===== src/rtl/lfsr_rng_pkg.sv =====
// Shared constants for the LFSR random generator: mode encoding, default
// tap masks and the active-low hex 7-segment lookup.
package lfsr_pkg;

  localparam logic MODE_FIB = 1'b0;
  localparam logic MODE_GAL = 1'b1;

  localparam logic [7:0] FTAPS_8 = 8'h1D;
  localparam logic [7:0] GTAPS_8 = 8'hB8;

  // Active-low {g,f,e,d,c,b,a}, indexed by nibble value 0..F
  localparam logic [6:0] SEG_LUT [0:15] = '{
    7'b1000000, 7'b1111001, 7'b0100100, 7'b0110000,
    7'b0011001, 7'b0010010, 7'b0000010, 7'b1111000,
    7'b0000000, 7'b0010000, 7'b0001000, 7'b0000011,
    7'b1000110, 7'b0100001, 7'b0000110, 7'b0001110
  };

endpackage


===== src/rtl/lfsr_rng_hex7seg.sv =====
// One hex digit decoder: 4-bit nibble to active-low 7-segment pattern.
module hex7seg
  import lfsr_pkg::*;
(
  input  logic [3:0] nib,
  output logic [6:0] seg_n
);

  assign seg_n = SEG_LUT[nib];

endmodule


===== src/rtl/lfsr_rng.sv =====
// Right-shifting LFSR with Fibonacci/Galois feedback, seed loading with
// zero-lockup protection, single-step edge detect and period measurement.
module lfsr_rng
  import lfsr_pkg::*;
#(
  parameter int               WIDTH = 8,
  parameter logic [WIDTH-1:0] FTAPS = FTAPS_8,
  parameter logic [WIDTH-1:0] GTAPS = GTAPS_8,
  parameter logic [WIDTH-1:0] SEED  = 8'h01
) (
  input  logic                         clk,
  input  logic                         rst_n,
  input  logic                         en,
  input  logic                         step,
  input  logic                         load,
  input  logic [WIDTH-1:0]             seed_in,
  input  logic                         mode,
  output logic [WIDTH-1:0]             random,
  output logic                         valid,
  output logic                         wrap,
  output logic [WIDTH-1:0]             period,
  output logic                         lockup,
  output logic [7*((WIDTH+3)/4)-1:0]   seg
);

  localparam int NDIG = (WIDTH + 3) / 4;

  logic [WIDTH-1:0] random_q, random_d;
  logic [WIDTH-1:0] start_q, start_d;
  logic [WIDTH-1:0] cnt_q, cnt_d;
  logic [WIDTH-1:0] period_q, period_d;
  logic             valid_q, valid_d;
  logic             wrap_q, wrap_d;
  logic             lockup_q, lockup_d;
  logic             step_q, step_d;
  logic             mode_q, mode_d;

  logic             step_rise, advance, mode_chg;
  logic [WIDTH-1:0] fib_next, gal_next, lfsr_next;
  logic [WIDTH-1:0] start_base, cnt_base;

  always_comb begin
    step_rise  = step & ~step_q;
    advance    = en | step_rise;
    mode_chg   = (mode != mode_q);
    fib_next   = {^(random_q & FTAPS), random_q[WIDTH-1:1]};
    gal_next   = (random_q >> 1) ^ (random_q[0] ? GTAPS : '0);
    lfsr_next  = (mode == MODE_GAL) ? gal_next : fib_next;
    // A mode change restarts the period measurement from the current state
    start_base = mode_chg ? random_q : start_q;
    cnt_base   = mode_chg ? '0 : cnt_q;

    random_d = random_q;
    start_d  = start_q;
    cnt_d    = cnt_q;
    period_d = period_q;
    valid_d  = 1'b0;
    wrap_d   = 1'b0;
    lockup_d = lockup_q;
    step_d   = step;
    mode_d   = mode;

    if (load) begin
      random_d = (seed_in == '0) ? SEED : seed_in;
      start_d  = random_d;
      cnt_d    = '0;
      lockup_d = (seed_in == '0);
      valid_d  = 1'b1;
    end else begin
      start_d = start_base;
      cnt_d   = cnt_base;
      if (advance) begin
        random_d = lfsr_next;
        valid_d  = 1'b1;
        if (lfsr_next == start_base) begin
          wrap_d   = 1'b1;
          period_d = cnt_base + WIDTH'(1);
          cnt_d    = '0;
        end else begin
          cnt_d = cnt_base + WIDTH'(1);
        end
      end
    end
  end

  always_ff @(posedge clk or negedge rst_n) begin
    if (!rst_n) begin
      random_q <= SEED;
      start_q  <= SEED;
      cnt_q    <= '0;
      period_q <= '0;
      valid_q  <= 1'b0;
      wrap_q   <= 1'b0;
      lockup_q <= 1'b0;
      step_q   <= 1'b0;
      mode_q   <= MODE_FIB;
    end else begin
      random_q <= random_d;
      start_q  <= start_d;
      cnt_q    <= cnt_d;
      period_q <= period_d;
      valid_q  <= valid_d;
      wrap_q   <= wrap_d;
      lockup_q <= lockup_d;
      step_q   <= step_d;
      mode_q   <= mode_d;
    end
  end

  assign random = random_q;
  assign valid  = valid_q;
  assign wrap   = wrap_q;
  assign period = period_q;
  assign lockup = lockup_q;

  // Zero-pad the state up to a whole number of hex digits
  logic [4*NDIG-1:0] rnd_pad;
  always_comb begin
    rnd_pad            = '0;
    rnd_pad[WIDTH-1:0] = random_q;
  end

  for (genvar k = 0; k < NDIG; k++) begin : g_dig
    hex7seg u_hex (
      .nib   (rnd_pad[4*k +: 4]),
      .seg_n (seg[7*k +: 7])
    );
  end

endmodule


===== config.mk =====
export PLATFORM = ihp-sg13g2
export DESIGN_NAME = lfsr_rng
export DESIGN_NICKNAME = d
export VERILOG_FILES = /design/src/rtl/lfsr_rng_pkg.sv /design/src/rtl/lfsr_rng_hex7seg.sv /design/src/rtl/lfsr_rng.sv
export SDC_FILE = /design/constraint.sdc
export NUM_CORES = 1
export LEC_CHECK = 0
export ABC_AREA = 0
export BUFFER_PORTS_ARGS = -buffer_cell sg13g2_buf_2
export CORE_MARGIN = 20
export CORE_UTILIZATION = 55
export DETAILED_ROUTE_END_ITERATION = 8
export PLACE_DENSITY_LB_ADDON = 0.2
export SYNTH_ARGS = -nofsm -noshare
export SYNTH_HDL_FRONTEND = slang
export SYNTH_HIERARCHICAL = 1
export SYNTH_SLANG_ARGS = --single-unit

===== constraint.sdc =====
create_clock -name clk -period 2.3 [get_ports clk]
set_input_delay 0.46 -clock clk [delete_from_list [all_inputs] [get_ports clk]]
set_output_delay 0.46 -clock clk [all_outputs]
set_load 0.01 [all_outputs]

==> results of run 1 <==
## layer usage
layer,up-vias,GRT usage [%]
Metal2,960,18.28
Metal1,1159,-
Metal4,0,0
Metal3,44,10.53
Metal5,-,0
## flip-flops by register name (all words and copies together), names as in the netlist
register / count
cnt_q: 8
valid: 1
step_q: 1
period: 8
mode_q: 1
lockup: 1
random: 8
wrap: 1
start_q: 8
## synthesized netlist by cell type, types with 3 or more instances
| cell | number |
|---|---|
| nand2_1 | 39 |
| dfrbpq_1 | 37 |
| mux2_1 | 31 |
| o21ai_1 | 27 |
| nor2_1 | 23 |
| nand2b_1 | 18 |
| xnor2_1 | 16 |
| a21oi_1 | 15 |
| inv_1 | 8 |
| nand3_1 | 8 |
| xor2_1 | 8 |
| and2_1 | 6 |
| buf_1 | 6 |
| nand4_1 | 6 |
| nor2b_1 | 6 |
| buf_8 | 5 |
| a22oi_1 | 4 |
| buf_2 | 4 |
| nand3b_1 | 3 |
## worst reg2reg max path, stage delays in order, from the launching register on
cell and delay [ns]:
dfrbpq_1 0.23, xnor2_1 0.31, buf_1 0.24, nand4_1 0.12
o21ai_1 0.06, nand3_1 0.11, nor4_2 0.23, and2_1 0.15
buf_1 0.20, mux2_1 0.21
## how the worst max path moves through the flow
stage                endpoint  slack, ns  cells after the start
global route        period[3]       0.08                     10
floorplan           period[6]       0.60                      9
finish              period[3]       0.27                     10
global placement    period[3]       0.12                     10
CTS                 period[3]       0.26                     10
detailed placement  period[3]       0.03                     10
## per-stage QoR
stage	hold slack, ns	setup WS [ns]
after floorplan	0.2622	0.5978
after global placement	0.2766	0.1205
after detailed placement	0.2764	0.03431
after CTS	0.2880	0.2632
after global routing	0.3011	0.08462
final	0.2914	0.2682
## cell usage in the layout, fill, tap and decap left out, types with 2 or more instances in the layout
cell type,count
nand2b_1,18
nor4_1,2
buf_1,36
nand4_1,6
nand3b_1,3
xnor2_1,16
inv_1,11
mux2_1,31
a21oi_1,15
nand3_1,8
and2_1,6
buf_4,9
buf_2,46
nor2b_1,6
nand2_1,39
nor2_1,23
a22oi_1,4
o21ai_1,27
dfrbpq_1,37
nor2b_2,2
xor2_1,8
a21o_1,2
## logic make-up (layout without fill, tap and decap cells)
| logic type | count (synthesis) | count (layout) | share of synthesized area [%] |
|---|---|---|---|
| AND/OR/NAND/NOR | 120 | 120 | 22.61 |
| multiplexers | 33 | 33 | 13.54 |
| flip-flops | 37 | 37 | 39.55 |
| XOR/XNOR | 24 | 24 | 7.601 |
| AO/OA/AOI/OAI | 48 | 48 | 9.815 |
| buffers and inverters | 26 | 102 | 6.889 |
## final cells by class
class,count,area [um^2]
clock buffer,9,130.6
clock inverter,3,16.33
fill,414,2751
inverter,8,43.55
multi-input combinational,225,2455
sequential,37,1813
timing repair buffer,82,678.6
## power groups by stage
stage | combinational, mW | clock [mW] | sequential [mW]
floorplan | 0.289 | 0 | 0.959
global placement | 0.406 | 0 | 0.955
detailed placement | 0.413 | 0 | 0.956
CTS | 0.416 | 0.298 | 0.947
global route | 0.456 | 0.321 | 0.950
finish | 0.412 | 0.288 | 0.946
==> run metrics, run 1 <==
outcome=finished clean; # nets final=approximately 380; placed cells=352; Tcrit/Tclk final=just under 90%; fraction of layout cells with a size suffix above 1=between 15 and 20%; Final Cell Area=between 5000 and 6000 um^2; Detail Placement HPWL=around 6.7 mm; clock share of power=~18%; net count after synthesis=slightly above 300; crit-path cells=buf_2 > xnor2_1 > buf_1 > nand4_1 > o21ai_1 > nand3_1 > nor4_2 > and2_1 > buf_1 > mux2_1; largest buffer count on any clock path=2; leading area contributor after synthesis=dfrbpq_1; synthesized cell area=between 4000 and 5000 um^2; Clock transition at path regs=approximately 0.04 ns; crit end category=flop; Peak Freq=between 400 and 500 MHz; pwr/cell area=approximately 320 nW/um^2; Worst-Margin Slew=0.3371 ns; DR pass1 iterations=4; Largest delay share family, worst path=simple AND/OR/NAND/NOR gates; YS warnings=5; Yosys top cell area share=between 30% and 40%; drt total wl=8.415 mm; hold path endpoint=cnt_q[3]; Max-cap violations=0; Metal3 wire len=around 3.7 mm; combinational fraction of design power=roughly a quarter; DRC viols=0; Clock Skew=0.003294 ns; Critical Path RT=between 2 and 2.5 ns; cell mode on critical path=buf_1; Top Metal Used=Metal4; total CTS buffers=9; initial core utilization=approximately 58%; Die ar.=between 15000 and 20000 um^2; switching share of power=23.47%; num tapcells=0; post_cts resized=0; post-layout util=~65%; synth top area cells=dfrbpq_1, mux2_1, nand2_1; Inserted Diodes=0; vias in the first global route=2241; Root Driver=buf_4; via count=approximately 2200; worst r2r path cells=9; DR WL/cell=23.12 um; routed wl Metal4=approximately 260 um; post-synthesis sequential area ratio=about two fifths; Clock Latency Late Sink=0.22 ns; Hold Path Depth=2; Die X=131.3 um; Cells after Synth=288; die span in y=about 130 um; Critical Path AT=2.13 ns; RR Startpoint=mode_q; Primary FF master, synth=dfrbpq_1; final std cells w/o fill=around 360; Reg power frac=57.5%; CTS tree=done; post-CTS setup buffer count=0; placed cell area=approximately 5000 um^2; max-fanout violation count=0; FF-to-FF End=period[3]; largest net degree at the start of global routing=9; initial antenna violation count=0; hold crit path type=reg2reg; cell leakage power=between 150 and 200 nW; Setup crit start kind=input port; Pint=roughly 1.3 mW; WP buf/inv=3; clock sink total=37; Post-CTS Hold Fix Bufs=0; Max stage delay on crit path=roughly 0.28 ns; syn avg cell area=15.91 um^2; worst reg-to-reg setup slack=~0.32 ns; routed length on Metal2=about 4.5 mm; Pwr Total=approximately 1.6 mW; area of the core=between 7000 and 8000 um^2; final setup TNS=0 ns; DRT iter0 DRCs=87; hold_sp=cnt_q[3]; Port Buf Inserts=46; min Tclk post-route=2.032 ns; Yosys reg bits=37; synthesis-to-layout area growth=12.07%; GRT Overall Usage=between 6 and 7%; RSZ-0062 raised after global routing=false; first-pass GRT wire length=13.72 mm; CTS H-tree depth=3; crit-path max FO=8; Slew Limit Fails=0; Setup crit start=mode; normalized max-slew margin=between 80% and 90%; switching power=between 0.3 and 0.4 mW; GRT overflow=0; row cnt=23; ANT nets after route=0; VDD IR max=between 4 and 5 mV; synth unique cells=33; final count of hold timing violations=0; Worst path slowest cell=xnor2_1; routability cong.=about 0.5; Vias/cell=about 5.9; I/O Pins=47; final setup fails=0; kind of critical path=in2reg
Power figures use the tool's default switching activity.
==> run 2: changes to the inputs <==
--- a/config.mk
+++ b/config.mk
@@ -7,6 +7,7 @@
 export LEC_CHECK = 0
 export ABC_AREA = 0
 export BUFFER_PORTS_ARGS = -buffer_cell sg13g2_buf_2
+export CAP_MARGIN = 20
 export CORE_MARGIN = 20
 export CORE_UTILIZATION = 55
 export DETAILED_ROUTE_END_ITERATION = 8
==> constraint.sdc (replaced) <==
create_clock -name clk -period 2.3 [get_ports clk]
set_input_delay 0.46 -clock clk [delete_from_list [all_inputs] [get_ports clk]]
set_output_delay 0.46 -clock clk [all_outputs]
set_load 0.02 [all_outputs]
==> run 2 against run 1 <==
Effect of this change: clock-buffer cell count stayed put; non-clock buffer count is 1 lower; sequential cell count stayed put; worst hold slack better by 0.0041 ns; design area is 0.14% lower; clock skew is 0.00090 ns higher; combinational power is 6.6% higher; total power is 1.9% higher; critical path type unchanged; critical endpoint unchanged.
==> run metrics, run 2 (synthesis gave the netlist of run 1 again) <==
outcome=finished clean; CTS H-tree depth=3 (unchanged); num tapcells=0 (unchanged); most frequent cells in the layout=buf_2, nand2_1, dfrbpq_1, buf_1, mux2_1; row cnt=23 (unchanged); post-CTS setup buffer count=0 (unchanged); RR Startpoint=mode_q; Critical Path AT=2.00 ns (-0.13 ns); Filler cells=431 (+4.1%); synthesis-to-layout area growth=11.92%; initial antenna violation count=0 (unchanged); GRT Overall Usage=6.917% (-0.041 points); cell leakage power=195.6 nW (-0.86%); Final Cell Area=5129 um^2 (-0.14%); DRT iter0 DRCs=109 (+25%); min Tclk post-route=1.892 ns (-0.1394 ns); final count of hold timing violations=0 (unchanged); Critical Path RT=2.40 ns (about the same); Tcrit/Tclk final=82.28% (-6.1 points); Setup crit start=mode; clock sink total=37 (unchanged); Detail Placement HPWL=6.679 mm (about the same); fraction of layout cells with a size suffix above 1=16.80% (+0.046 points); placed cells=351 (-0.28%); I/O Pins=47 (unchanged); area of the core=7887 um^2 (unchanged); Die ar.=17240 um^2 (unchanged); Slew Limit Fails=0 (unchanged); commonest non-fill, non-tap cell in the layout=buf_2; crit end category=flop; Post-CTS Hold Fix Bufs=0 (unchanged); GRT overflow=0 (unchanged); ANT nets after route=0 (unchanged); Final Worst Setup Slack=0.4076 ns (+0.1394 ns); max-fanout violation count=0 (unchanged); Inserted Diodes=0 (unchanged); post_cts resized=0 (unchanged); final std cells w/o fill=363 (-0.27%); Port Buf Inserts=46 (unchanged); hold crit path type=reg2reg; die span in y=131.3 um (unchanged); routability cong.=0.5039 (+0.86%); Max-cap violations=0 (unchanged); drt total wl=8.390 mm (-0.30%); placed cell area=4982 um^2 (-0.15%); Pwr Total=1.677 mW (+1.9%); hold_sp=cnt_q[3]; DR pass1 iterations=4 (unchanged); RSZ-0062 raised after global routing=false; total CTS buffers=9 (unchanged); final setup TNS=0 ns (unchanged); vias in the first global route=2201 (-1.8%); initial core utilization=58.11% (unchanged); Vias/cell=5.895 (-0.79%); Worst-Margin Slew=0.2821 ns (-0.05499 ns); Die X=131.3 um (unchanged); largest buffer count on any clock path=2 (unchanged); worst reg-to-reg setup slack=0.46 ns (+0.14 ns); Root Driver=buf_4; pwr/cell area=327.0 nW/um^2 (+2.0%); largest net degree at the start of global routing=9 (unchanged); final setup fails=0 (unchanged); DR WL/cell=23.11 um (about the same); CTS tree=done; Clock Skew=0.004196 ns (+0.0009013 ns); DRC viols=0 (unchanged); first-pass GRT wire length=13.54 mm (-1.3%); Setup crit start kind=input port; kind of critical path=in2reg; via count=2140 (-1.1%); crit-path max FO=8 (unchanged); Setup Slack @ Placement=0.2005 ns (+0.1662 ns); Clock transition at path regs=0.04 ns (about the same); VDD IR max=2.946 mV (-32%); Peak Freq=528.4 MHz (+7.4%); Clock Latency Late Sink=0.22 ns (about the same); # nets final=376 (-0.27%); normalized max-slew margin=88.75% (+2.2 points)
-- run 2: cell count changes in the layout (fill, tap and decap cells not counted) --
| cell | delta |
|---|---|
| buf_1 | -1 |
-- run 2: report_power, final --
group          internal (mW)  switching (mW)
registers              0.917          0.0288
logic                  0.196           0.242
clock network          0.147           0.146
-- run 2: cell type report --
cell class,count,area [um^2],share of cell area (%)
Inverter,8,43.55,0.8490
Clock inverter,3,16.33,0.3184
Sequential cell,37,1813,35.34
Multi-Input combinational cell,225,2455,47.86
Timing Repair Buffer,81,671.3,13.09
Clock buffer,9,130.6,2.547
-- run 2: final timing paths --
kind                              to  cells after the start
min in group asynchronous  random[1]                      1
max                        period[3]                     10
min                         cnt_q[3]                      2
min reg2reg                 cnt_q[3]                      2
max reg2reg                period[3]                      9
max in group asynchronous  random[5]                      3
-- run 2: worst max-delay path, cell delays in order --
cell and delay (ns):
buf_2 0.07, xnor2_1 0.18, buf_1 0.21, nand4_1 0.12, o21ai_1 0.06, nand3_1 0.12, nor4_2 0.22, and2_1 0.15
buf_1 0.20, mux2_1 0.21
-- run 2: routing by layer --
metal   GRT usage (%)  routed length [um]
Metal5              0                  16
Metal2          17.09                4398
Metal4              0                 186
Metal3          11.29                3789
-- run 2: through the flow --
stage / hold WS, ns / utilization (%)
CTS: 0.2931 / 65.03
global placement: 0.2787 / 63.17
finish: 0.2955 / 65.03
global route: 0.3124 / 65.03
detailed placement: 0.2793 / 63.17
floorplan: 0.2622 / -
